File: src/rtl/jk_ff_bank_if.sv
// -----------------------------------------------------------------------------
// jk_ff_bank_if
// Groups the control inputs and the status outputs of jk_ff_bank into one
// bundle. The clock and reset stay plain ports on the module.
//
// Signals (slave = the flip-flop bank, master = whoever drives it):
//   EN       master->slave  clock enable for mode-driven updates
//   MODE     master->slave  00=JK, 01=D, 10=T, 11=SR
//   J        master->slave  J / D / T / S input per bit
//   K        master->slave  K / R input per bit
//   LOAD     master->slave  parallel load strobe
//   D_IN     master->slave  parallel load data
//   CLR_CNT  master->slave  clears ACT_CNT, ERR and ERR_BITS
//   Q        slave->master  registered state
//   Qn       slave->master  exact complement of Q
//   CHG      slave->master  per-bit change flags of the last edge
//   ERR      slave->master  sticky forbidden-SR flag
//   ERR_BITS slave->master  sticky per-bit forbidden-SR flags
//   ACT_CNT  slave->master  saturating count of edges on which Q changed
//
// There is no valid/ready handshake: every input is sampled on every rising
// clock edge, and every output is valid one edge after the inputs that caused
// it (Qn follows Q combinationally).
// -----------------------------------------------------------------------------
interface jk_ff_bank_if #(
   parameter int WIDTH = 8,
   parameter int CNT_W = 8
);
   logic             EN;
   logic [1:0]       MODE;
   logic [WIDTH-1:0] J;
   logic [WIDTH-1:0] K;
   logic             LOAD;
   logic [WIDTH-1:0] D_IN;
   logic             CLR_CNT;
   logic [WIDTH-1:0] Q;
   logic [WIDTH-1:0] Qn;
   logic [WIDTH-1:0] CHG;
   logic             ERR;
   logic [WIDTH-1:0] ERR_BITS;
   logic [CNT_W-1:0] ACT_CNT;

   modport master (
      output EN, MODE, J, K, LOAD, D_IN, CLR_CNT,
      input  Q, Qn, CHG, ERR, ERR_BITS, ACT_CNT
   );

   modport slave (
      input  EN, MODE, J, K, LOAD, D_IN, CLR_CNT,
      output Q, Qn, CHG, ERR, ERR_BITS, ACT_CNT
   );
endinterface

File: src/rtl/jk_ff_bank.sv
// -----------------------------------------------------------------------------
// jk_ff_bank
// Fully synchronous bank of WIDTH JK-style flip-flops with run-time mode
// select (JK / D / T / SR), clock enable, parallel load, per-bit change
// flags, sticky forbidden-SR detection and a saturating activity counter.
//
// Ports:
//   CLK  rising-edge clock, the only clock
//   RST  synchronous active-high reset
//   bus  jk_ff_bank_if.slave: EN, MODE, J, K, LOAD, D_IN, CLR_CNT in;
//        Q, Qn, CHG, ERR, ERR_BITS, ACT_CNT out
//
// Per-edge priority: RST > LOAD > EN > hold.
// -----------------------------------------------------------------------------
module jk_ff_bank #(
   parameter int               WIDTH     = 8,
   parameter logic [WIDTH-1:0] RESET_VAL = '0,
   parameter int               CNT_W     = 8
) (
   input logic         CLK,
   input logic         RST,
   jk_ff_bank_if.slave bus
);

   typedef enum logic [1:0] {
      MODE_JK = 2'b00,
      MODE_D  = 2'b01,
      MODE_T  = 2'b10,
      MODE_SR = 2'b11
   } mode_e;

   localparam logic [CNT_W-1:0] CNT_MAX = {CNT_W{1'b1}};

   // Registered state
   logic [WIDTH-1:0] q_r;
   logic [WIDTH-1:0] chg_r;
   logic             err_r;
   logic [WIDTH-1:0] err_bits_r;
   logic [CNT_W-1:0] act_cnt_r;

   // Combinational next-state
   logic             mode_upd;     // EN edge without LOAD: mode logic applies
   mode_e            mode;
   logic [WIDTH-1:0] mode_next;    // per-bit result of the selected mode
   logic [WIDTH-1:0] forbid;       // bits with S=R=1 while in SR mode
   logic [WIDTH-1:0] q_next;
   logic [WIDTH-1:0] err_set;      // forbidden bits that actually record
   logic             q_changed;
   logic             cnt_inc;

   assign mode     = mode_e'(bus.MODE);
   assign mode_upd = bus.EN && !bus.LOAD;

   // Per-bit mode evaluation. Computed unconditionally; LOAD/EN gating is
   // applied when selecting q_next so that this block stays a pure function
   // of MODE, J, K and the current state.
   always_comb begin
      mode_next = q_r;
      forbid    = '0;
      for (int i = 0; i < WIDTH; i++) begin
         unique case (mode)
            MODE_JK: begin
               unique case ({bus.J[i], bus.K[i]})
                  2'b00:   mode_next[i] = q_r[i];
                  2'b01:   mode_next[i] = 1'b0;
                  2'b10:   mode_next[i] = 1'b1;
                  default: mode_next[i] = ~q_r[i];
               endcase
            end
            MODE_D: begin
               mode_next[i] = bus.J[i];
            end
            MODE_T: begin
               mode_next[i] = bus.J[i] ? ~q_r[i] : q_r[i];
            end
            default: begin
               // SR: the forbidden 11 combination holds the bit and is
               // reported through forbid instead of picking a winner.
               unique case ({bus.J[i], bus.K[i]})
                  2'b00:   mode_next[i] = q_r[i];
                  2'b01:   mode_next[i] = 1'b0;
                  2'b10:   mode_next[i] = 1'b1;
                  default: begin
                     mode_next[i] = q_r[i];
                     forbid[i]    = 1'b1;
                  end
               endcase
            end
         endcase
      end
   end

   // Priority select and side-effect qualifiers
   always_comb begin
      q_next = q_r;
      if (bus.LOAD) begin
         q_next = bus.D_IN;
      end else if (bus.EN) begin
         q_next = mode_next;
      end

      // Errors only record on edges where the SR logic really drives Q.
      err_set = '0;
      if (mode_upd && (mode == MODE_SR)) begin
         err_set = forbid;
      end

      q_changed = (q_next != q_r);
      cnt_inc   = q_changed && (act_cnt_r != CNT_MAX);
   end

   always_ff @(posedge CLK) begin
      if (RST) begin
         q_r        <= RESET_VAL;
         chg_r      <= '0;
         err_r      <= 1'b0;
         err_bits_r <= '0;
         act_cnt_r  <= '0;
      end else begin
         q_r   <= q_next;
         chg_r <= q_next ^ q_r;

         // CLR_CNT beats both a simultaneous increment and an error set.
         if (bus.CLR_CNT) begin
            act_cnt_r  <= '0;
            err_r      <= 1'b0;
            err_bits_r <= '0;
         end else begin
            if (cnt_inc) begin
               act_cnt_r <= act_cnt_r + CNT_W'(1);
            end
            if (|err_set) begin
               err_r      <= 1'b1;
               err_bits_r <= err_bits_r | err_set;
            end
         end
      end
   end

   // Qn is derived from the single Q register, so it can never disagree
   // with Q the way a cross-coupled latch pair could.
   assign bus.Q        = q_r;
   assign bus.Qn       = ~q_r;
   assign bus.CHG      = chg_r;
   assign bus.ERR      = err_r;
   assign bus.ERR_BITS = err_bits_r;
   assign bus.ACT_CNT  = act_cnt_r;

endmodule

File: src/flat_wrapper.sv
// flat-port wrapper written by rule: the top's interface ports become plain ports
module jk_ff_bank_flat 
#(
   parameter int               WIDTH     = 8,
   parameter logic [WIDTH-1:0] RESET_VAL = '0,
   parameter int               CNT_W     = 8
)
  (CLK, RST, bus_EN, bus_MODE, bus_J, bus_K, bus_LOAD, bus_D_IN, bus_CLR_CNT, bus_Q, bus_Qn, bus_CHG, bus_ERR, bus_ERR_BITS, bus_ACT_CNT);
  jk_ff_bank_if #(.WIDTH(WIDTH), .CNT_W(CNT_W)) bus_i ();
  input logic CLK;
  input logic RST;
  input wire logic [$bits(bus_i.EN)-1:0] bus_EN;
  input wire logic [$bits(bus_i.MODE)-1:0] bus_MODE;
  input wire logic [$bits(bus_i.J)-1:0] bus_J;
  input wire logic [$bits(bus_i.K)-1:0] bus_K;
  input wire logic [$bits(bus_i.LOAD)-1:0] bus_LOAD;
  input wire logic [$bits(bus_i.D_IN)-1:0] bus_D_IN;
  input wire logic [$bits(bus_i.CLR_CNT)-1:0] bus_CLR_CNT;
  output wire logic [$bits(bus_i.Q)-1:0] bus_Q;
  output wire logic [$bits(bus_i.Qn)-1:0] bus_Qn;
  output wire logic [$bits(bus_i.CHG)-1:0] bus_CHG;
  output wire logic [$bits(bus_i.ERR)-1:0] bus_ERR;
  output wire logic [$bits(bus_i.ERR_BITS)-1:0] bus_ERR_BITS;
  output wire logic [$bits(bus_i.ACT_CNT)-1:0] bus_ACT_CNT;
  assign bus_i.EN = bus_EN;
  assign bus_i.MODE = bus_MODE;
  assign bus_i.J = bus_J;
  assign bus_i.K = bus_K;
  assign bus_i.LOAD = bus_LOAD;
  assign bus_i.D_IN = bus_D_IN;
  assign bus_i.CLR_CNT = bus_CLR_CNT;
  assign bus_Q = bus_i.Q;
  assign bus_Qn = bus_i.Qn;
  assign bus_CHG = bus_i.CHG;
  assign bus_ERR = bus_i.ERR;
  assign bus_ERR_BITS = bus_i.ERR_BITS;
  assign bus_ACT_CNT = bus_i.ACT_CNT;
  jk_ff_bank #(.WIDTH(WIDTH), .RESET_VAL(RESET_VAL), .CNT_W(CNT_W)) u_core (.CLK(CLK), .RST(RST), .bus(bus_i));
endmodule
File: config.mk
export PLATFORM = ihp-sg13g2
export DESIGN_NAME = jk_ff_bank_flat
export DESIGN_NICKNAME = d
export VERILOG_FILES = /design/src/rtl/jk_ff_bank_if.sv /design/src/rtl/jk_ff_bank.sv /design/src/flat_wrapper.sv
export SDC_FILE = /design/constraint.sdc
export NUM_CORES = 1
export LEC_CHECK = 0
export ABC_AREA = 1
export BUFFER_PORTS_ARGS = -buffer_cell sg13g2_buf_2
export CAP_MARGIN = 10
export CORE_MARGIN = 20
export CORE_UTILIZATION = 45
export CTS_CLUSTER_DIAMETER = 100
export CTS_CLUSTER_SIZE = 8
export DETAILED_ROUTE_END_ITERATION = 10
export PLACE_DENSITY = 0.73
export SKIP_CTS_REPAIR_TIMING = 1
export SLEW_MARGIN = 10
export SYNTH_ARGS = -nofsm -noshare
export SYNTH_HDL_FRONTEND = slang
export SYNTH_SLANG_ARGS = --single-unit
File: constraint.sdc
create_clock -name CLK -period 1.7 [get_ports CLK]
set_clock_uncertainty 0.05 [all_clocks]
set_input_delay 0.17 -clock CLK [delete_from_list [all_inputs] [get_ports CLK]]
set_output_delay 0.17 -clock CLK [all_outputs]
set_load 0.01 [all_outputs]
==> results of run 1 <==
[cells in the final DEF, fill, tap and decap left out, types with 4 or more instances in the layout]
cell type,count
buf_4,10
nand2b_1,8
nand3_1,24
dfrbpq_1,33
nand2_2,17
nand2_1,78
inv_1,48
nor3_1,4
buf_1,12
tiehi,33
nand4_1,8
a21oi_1,30
nor2_1,27
buf_2,72
[worst max path at each step]
stage,start,end,slack (ns),depth (start not counted)
after floorplan,u_core.bus.Q[3],u_core.bus.ACT_CNT[0],0.39,16
after global placement,bus_MODE[0],u_core.bus.ACT_CNT[3],0.02,17
after detailed placement,bus_MODE[0],u_core.bus.ACT_CNT[3],0.002,17
after CTS,u_core.bus.Q[4],u_core.bus.ACT_CNT[3],0.17,15
after global routing,u_core.bus.Q[4],u_core.bus.ACT_CNT[1],0.03,15
final,u_core.bus.Q[4],u_core.bus.ACT_CNT[1],0.23,15
[cells by family (layout without fill, tap and decap cells)]
family	after synthesis	after routing
simple gates	174	174
buf+inv	52	145
compound gates	36	36
flops	33	33
xor+xnor	4	4
other cells	1	33
[per-stage QoR]
| stage | hold slack [ns] | instances | setup WS [ns] |
|---|---|---|---|
| 2_1_floorplan | 0.173 | 332 | 0.388 |
| 3_3_place_gp | 0.238 | 409 | 0.0212 |
| 3_5_place_dp | 0.236 | 409 | 0.00203 |
| 4_1_cts | 0.0922 | 425 | 0.173 |
| 5_1_grt | 0.0887 | 425 | 0.0266 |
| 6_report | 0.104 | 425 | 0.234 |
[sequential cells by signal, indices dropped and copies added, names as in the netlist]
register and count:
u_core.bus.ACT_CNT 8, u_core.bus.CHG 8, u_core.bus.ERR_BITS 8, u_core.bus.Q 8
u_core.bus.ERR 1
[per-layer routing]
| metal | part of all wire | routed length (um) |
|---|---|---|
| Metal5 | 0.0028 | 24 |
| Metal4 | 0.021 | 184 |
| Metal3 | 0.44 | 3810 |
| Metal2 | 0.54 | 4640 |
[area by class of cell]
cell class	instances	area, sq um
clock buffers	9	131
fillers	492	3180
flip-flops and latches	33	1620
repair buffers	85	755
inverters	44	249
clock inverters	7	38.1
multi-input cells	214	1850
tie cells	33	240
[critical path, stage by stage, from the launching register on]
cell	delay, ns
dfrbpq_1	0.20
inv_1	0.08
nor2_1	0.07
nand3_1	0.08
nand2_1	0.05
nand2_1	0.05
nand2_1	0.08
nand3_1	0.08
nand2_1	0.06
nand2_1	0.07
nor2_2	0.06
nand3_1	0.11
buf_1	0.12
nand2_2	0.05
nand2_1	0.06
a21oi_2	0.07
[synthesized netlist by cell type, types with 2 or more instances]
cell / count / area, sq um
buf_4: 2 / 29.0
o21ai_1: 3 / 27.2
nand3_1: 24 / 218
and2_1: 3 / 27.2
nor3_1: 4 / 36.3
nand4_1: 8 / 87.1
nor2_1: 27 / 196
buf_1: 2 / 14.5
nand2_2: 17 / 185
inv_1: 41 / 223
nand2b_1: 8 / 72.6
inv_2: 2 / 14.5
a21oi_1: 30 / 272
nand2_1: 78 / 566
buf_16: 2 / 90.7
nor2_2: 3 / 32.7
xnor2_1: 3 / 43.5
a21oi_2: 3 / 43.5
dfrbpq_1: 33 / 1620
buf_8: 2 / 47.2
[power by group]
group	total, mW	internal (mW)	switching, mW
sequential	1.10	1.09	0.0138
combinational	0.235	0.0951	0.140
clock	0.408	0.206	0.202
total	1.75	1.39	0.356
==> metrics.txt, run 1 <==
initial antenna violation count=0; CP Class=reg -> reg; Clock Tree Root=buf_4; Via Count=2,112; grt peak-use layer=Metal2; clock sinks=33; total congestion overflow=0; Max Cap Violations=0; largest net degree at the start of global routing=9; gr usage total=0.0712; cells after synthesis=300; TritonCTS buffer count=9; achievable frequency=between 600 and 700 MHz; reg2reg start=u_core.bus.Q[4]; # diodes=0; starting density of the core=0.485; power density cells=roughly 360 nW/um^2; Metal3 usage=0.110; Critical Path AT=about 1.5 ns; Synth Warn #=1; Max-slew headroom=0.870; Worst-Skew Late Latency=~0.23 ns; Post-Place Cell Area=4700 sq um; gpl congestion=0.514; flop-to-flop setup slack=0.23 ns; DP HPWL=between 7000 and 8000 um; Hold Crit Class=in -> reg; Yosys cell types=25; overall routed net length=8650 um; status=finished clean; hold path cells=3; Metal2 usage=0.182; Final nets=about 450; clock-pin slew on the worst setup and hold paths=0.04 ns; row cnt=23; first-pass iteration count of the detailed router=4; Metal4 GRT Util=0.00160; Crit. End Element=flip-flop; core area=8050 sq um; Worst IR Drop VDD=0.00359 V; share of post-route cells with drive strength above 1=0.256; I/O Buffers=71; Worst Hold Path EP=u_core.bus.Q[7]; Startpoint Class=flip-flop; Most used DFF post-synth=dfrbpq_1; post-synthesis register bit count=33; final worst-path cycle share=0.863; Area Growth Syn to Fin=25.0%; Avg Vias per Cell=4.97; CTS tree=built; minimum clock period=between 1 and 1.5 ns; CTS Buffer Depth=2; first-pass GRT wire length=around 14,000 um; RSZ-0062 raised after global routing=false; Tap Count=0; Tot Pwr=between 1.5 and 2 mW; DRC violations left=0; Worst Path Max Fanout=4; endpoints failing setup=0; Antenna Violating Nets Remaining=0; vias in the first global route=between 2,000 and 2,500; cell area after layout=4880 sq um; Syn Area/Cell=~13 sq um; Final Hold Violating Endpoints=0; compound-cell area share of the yosys netlist=0.0879; Leak=~210 nW; Die X=133 um; Slew Viols, Final=0; Die H=133 um; Fin Setup TNS=0 ns; XOR/XNOR share of the synthesized area=0.0149; Min-Delay Startpoint=bus_D_IN[7]; post-synthesis sequential area ratio=0.414; worst reg2reg path depth=15; H-tree depth=3; Wirelength per Cell=about 20 um; initial DRC count=~130; Least-Margin Pin Slew=around 0.33 ns; max-fanout violation count=0; largest family of logic cells by synthesized area=simple AND/OR/NAND/NOR gates; Simple-Gate Fraction of Synth Area=0.371; Cell Area, Synth=3900 sq um; RR Endpoint=u_core.bus.ACT_CNT[1]; Die ar.=17,700 sq um; post-synthesis mux area share=0; Core Util, Final=0.606; number of placed I/O pins=72; CP required=approximately 1.8 ns
No activity file was read; power rests on OpenSTA's default activity.
==> run 2: changes to the inputs <==
--- a/config.mk
+++ b/config.mk
@@ -11,7 +11,7 @@
 export CORE_MARGIN = 20
 export CORE_UTILIZATION = 45
 export CTS_CLUSTER_DIAMETER = 100
-export CTS_CLUSTER_SIZE = 8
+export CTS_CLUSTER_SIZE = 4
 export DETAILED_ROUTE_END_ITERATION = 10
 export PLACE_DENSITY = 0.73
 export SKIP_CTS_REPAIR_TIMING = 1
==> constraint.sdc (replaced) <==
create_clock -name CLK -period 1.38 [get_ports CLK]
set_clock_uncertainty 0.05 [all_clocks]
set_input_delay 0.138 -clock CLK [delete_from_list [all_inputs] [get_ports CLK]]
set_output_delay 0.138 -clock CLK [all_outputs]
set_load 0.01 [all_outputs]
==> metrics.txt, run 2 (synthesis gave the netlist of run 1 again) <==
Antenna Violating Nets Remaining=0 (unchanged); core area=8050 sq um (unchanged); Fin Setup TNS=-0.746 ns (-0.746 ns); Hold Crit Class=in -> reg; Tap Count=0 (unchanged); first-pass iteration count of the detailed router=4 (unchanged); Area Growth Syn to Fin=37.6%; Critical Path AT=1.57 ns (+0.05 ns); Inst Count DP=446 (+9.0%); cell area after layout=5370 sq um (+10%); CTS Buffer Depth=2 (unchanged); gr usage total=0.0709 (-0.000230); CP required=1.43 ns (-0.32 ns); Max Cap Violations=0 (unchanged); Post-Place Cell Area=5030 sq um (+7.0%); most frequent cells in the layout=buf_2, nand2_1, buf_1; Die X=133 um (unchanged); DP HPWL=7370 um (+2.2%); starting density of the core=0.485 (unchanged); Least-Margin Pin Slew=0.308 ns (-0.0189 ns); Startpoint Class=flip-flop; Crit. End Element=flip-flop; initial antenna violation count=0 (unchanged); largest net degree at the start of global routing=9 (unchanged); final worst-path cycle share=1.10 (+0.238); pre-CTS WS=-0.237 ns (-0.239 ns); Worst-Skew Late Latency=0.23 ns (about the same); Wirelength per Cell=19.3 um (-5.0%); Final Hold Violating Endpoints=0 (unchanged); DRC violations left=0 (unchanged); vias in the first global route=2,321 (+3.4%); status=finished, violations left; H-tree depth=3 (unchanged); Slew Viols, Final=0 (unchanged); Final nets=498 (+10%); # diodes=0 (unchanged); worst setup path start=u_core.bus.Q[5]; clock sinks=33 (unchanged); worst hold slack=0.0645 ns (-0.0397 ns); Die H=133 um (unchanged); share of post-route cells with drive strength above 1=0.305 (+0.0486); endpoints failing setup=8 (+8); Worst Path Max Fanout=7 (+3); Final WS setup=-0.139 ns (-0.373 ns); gpl congestion=0.514 (unchanged); fill cell count=442 (-10%); CTS tree=built; max-fanout violation count=0 (unchanged); Die ar.=17,700 sq um (unchanged); I/O Buffers=71 (unchanged); initial DRC count=170 (+30%); achievable frequency=658 MHz (-3.5%); Avg Vias per Cell=4.96 (-0.28%); Non-Filler Instances=472 (+11%); Via Count=2,339 (+11%); minimum clock period=1.52 ns (+0.0528 ns); row cnt=23 (unchanged); most common cell after layout, fill and taps aside=buf_2; TritonCTS buffer count=9 (unchanged); Max-slew headroom=0.877 (+0.00753); Min-Delay Startpoint=bus_D_IN[7]; CP Class=reg -> reg; Clock Tree Root=buf_4; RSZ-0062 raised after global routing=true; Worst IR Drop VDD=0.00534 V (+49%); Leak=193 nW (-9.3%); failing checks=negative setup slack; power density cells=416 nW/um^2 (+16%); total congestion overflow=0 (unchanged); number of placed I/O pins=72 (unchanged); overall routed net length=9130 um (+5.5%); first-pass GRT wire length=13,900 um (about the same); reg2reg start=u_core.bus.Q[5]; clock-pin slew on the worst setup and hold paths=0.04 ns (about the same)
==> run 2: critical path, cell delays in order (launching register included) <==
cell and delay, ns:
dfrbpq_2 0.20, buf_1 0.07, buf_1 0.07, buf_1 0.06, buf_1 0.07, buf_1 0.08, buf_1 0.08, nand2_2 0.06
nand2_2 0.05, nand2_2 0.05, nor2_2 0.06, nand3_1 0.14, buf_4 0.13, buf_1 0.08, nand2_2 0.04, nand2_2 0.05
a21oi_2 0.06
==> run 2: final cells by class <==
class                      count  area, sq um  area share
multi-input combinational    214         1930       0.360
sequential                    33         1620       0.302
timing repair buffer         132         1150       0.214
inverter                      44          256      0.0476
tie                           33          240      0.0446
clock buffer                   9          131      0.0243
clock inverter                 7         38.1     0.00709
==> run 2: path summary, 6_finish.rpt <==
path,endpoint,slack (ns),cells past startpoint
worst max-delay path,u_core.bus.ACT_CNT[1],-0.14,16
worst min-delay path,u_core.bus.Q[7],0.06,3
worst max register to register,u_core.bus.ACT_CNT[1],-0.14,16
worst min register to register,u_core.bus.ERR_BITS[5],0.25,2
==> run 2: routing by layer <==
metal	global-route usage	wire length, um	vias up
Metal1	-	-	1273
Metal2	0.176	4740	998
Metal3	0.115	4050	66
Metal4	0.000267	335	2
Metal5	0	9	-
==> run 2: report_power, final <==
part           total (mW)  internal [mW]  switching (mW)
clock               0.516          0.254           0.261
sequential           1.36           1.34          0.0146
combinational       0.364          0.161           0.203
total                2.24           1.76           0.478
==> run 2: stage by stage <==
step | total power, mW | utilization
after floorplan | 1.55 | -
after global placement | 1.70 | 0.624
after detailed placement | 1.71 | 0.624
after CTS | 2.22 | 0.645
after global routing | 2.34 | 0.667
final | 2.24 | 0.667
==> run 3: changes to the inputs <==
==> constraint.sdc (replaced) <==
create_clock -name CLK -period 1.38 [get_ports CLK]
set_clock_uncertainty 0.05 [all_clocks]
set_input_delay 0.069 -clock CLK [delete_from_list [all_inputs] [get_ports CLK]]
set_output_delay 0.069 -clock CLK [all_outputs]
set_load 0.01 [all_outputs]
==> metrics.txt, run 3 (synthesis gave the netlist of run 1 again) <==
CTS tree=built; most common cell after layout, fill and taps aside=buf_2; I/O Buffers=71 (unchanged); Final nets=495 (-0.60%); core area=8050 sq um (unchanged); Via Count=2,270 (-2.9%); RSZ-0062 raised after global routing=true; # diodes=0 (unchanged); achievable frequency=719 MHz (+9.2%); share of post-route cells with drive strength above 1=0.290 (-0.0151); Non-Filler Instances=469 (-0.64%); Startpoint Class=flip-flop; first-pass GRT wire length=13,500 um (-2.8%); Final Hold Violating Endpoints=0 (unchanged); H-tree depth=3 (unchanged); CP required=1.44 ns (about the same); FF/Latch Area=1620 sq um (-0.11%); Antenna Violating Nets Remaining=0 (unchanged); Crit. End Element=flip-flop; Wirelength per Cell=18.9 um (-2.1%); Final WS setup=-0.0110 ns (+0.128 ns); Post-Place Cell Area=5020 sq um (-0.18%); cell area after layout=5340 sq um (-0.51%); multi-input logic area=1910 sq um (-0.94%); Avg Vias per Cell=4.84 (-2.3%); fill cell count=457 (+3.4%); Tap Count=0 (unchanged); total congestion overflow=0 (unchanged); row cnt=23 (unchanged); most frequent cells in the layout=buf_2, nand2_1, buf_1; Max-slew headroom=0.920 (+0.0428); Worst-Skew Late Latency=0.23 ns (about the same); DRC violations left=0 (unchanged); Inst Count DP=445 (-0.22%); Least-Margin Pin Slew=0.200 ns (-0.107 ns); Worst Path Max Fanout=7 (unchanged); largest net degree at the start of global routing=9 (unchanged); starting density of the core=0.485 (unchanged); clock sinks=33 (unchanged); gpl congestion=0.518 (+0.82%); initial DRC count=97 (-43%); power density cells=414 nW/um^2 (-0.67%); Die X=133 um (unchanged); vias in the first global route=2,267 (-2.3%); Hold Crit Class=in -> reg; DP HPWL=7500 um (+1.7%); Leak=192 nW (-0.40%); max-fanout violation count=0 (unchanged); Clock Tree Root=buf_4; Die ar.=17,700 sq um (unchanged); initial antenna violation count=0 (unchanged); failing checks=negative setup slack; first-pass iteration count of the detailed router=4 (unchanged); Tot Pwr=2.21 mW (-1.2%); Area Growth Syn to Fin=36.9%; minimum clock period=1.39 ns (-0.128 ns); endpoints failing setup=1 (-7); Worst IR Drop VDD=0.00809 V (+51%); TritonCTS buffer count=9 (unchanged); overall routed net length=8880 um (-2.7%); Die H=133 um (unchanged); final worst-path cycle share=1.01 (-0.0929); Max Cap Violations=0 (unchanged); CTS Buffer Depth=2 (unchanged); number of placed I/O pins=72 (unchanged); clock-pin slew on the worst setup and hold paths=0.04 ns (about the same); Critical Path AT=1.45 ns (-0.12 ns); status=finished, violations left; Slew Viols, Final=0 (unchanged); gr usage total=0.0692 (-0.00173); CP Class=reg -> reg
[run 3: cell types whose count changed in the layout (fill, tap and decap cells not counted), sizes merged]
| cell | previous run | this run |
|---|---|---|
| buf | 141 | 136 |
| dlygate4sd3 | 0 | 2 |
[run 3: stage by stage]
| step | worst slack (ns) | util | TNS, ns | hold slack (ns) |
|---|---|---|---|---|
| after CTS | -0.102 | 0.644 | -0.651 | -0.0106 |
| after global placement | -0.0954 | 0.623 | -0.655 | 0.226 |
| after global routing | -0.143 | 0.663 | -0.845 | 0.00964 |
| final | -0.0110 | 0.663 | -0.0110 | 0.0134 |
| after floorplan | 0.0677 | - | 0 | 0.0717 |
| after detailed placement | -0.147 | 0.623 | -0.990 | 0.225 |
[run 3: final cells by class]
class,count,share of cell area
timing repair buffer,129,0.214
sequential,33,0.304
tie,33,0.0448
clock inverter,7,0.00713
clock buffer,9,0.0244
multi-input combinational,214,0.358
inverter,44,0.0479
[run 3: where the power goes]
| group | internal (mW) | total, mW | switching (mW) |
|---|---|---|---|
| combinational | 0.160 | 0.356 | 0.195 |
| clock | 0.254 | 0.498 | 0.244 |
| sequential | 1.34 | 1.36 | 0.0141 |
[run 3: path summary, 6_finish.rpt]
check                          from                endpoint  slack (ns)  depth (start not counted)
max reg2reg         u_core.bus.Q[3]   u_core.bus.ACT_CNT[3]       -0.01                         15
min                     bus_D_IN[5]         u_core.bus.Q[5]        0.01                          3
max                 u_core.bus.Q[3]   u_core.bus.ACT_CNT[3]       -0.01                         15
min reg2reg  u_core.bus.ERR_BITS[5]  u_core.bus.ERR_BITS[5]        0.25                          2
[run 3: worst max-delay path, stage by stage (launching register included)]
cell      delay [ns]
dfrbpq_2        0.22
nand2_1         0.06
nand2_1         0.06
nand2_2         0.05
nand2_1         0.04
nand3_1         0.09
nand2_2         0.07
nand2_2         0.05
nand2_2         0.04
nand2_2         0.06
nor2_2          0.06
nand3_1         0.12
buf_4           0.13
nand3_1         0.06
nand2_1         0.07
nor2_2          0.06
[run 3: layer usage]
metal,part of all wire,global-route usage,routed length [um],vias to the layer above
Metal1,-,-,-,1273
Metal2,0.55,0.177,4880,968
Metal3,0.43,0.109,3840,29
Metal4,0.019,0,168,0
Metal5,0,0,0,-
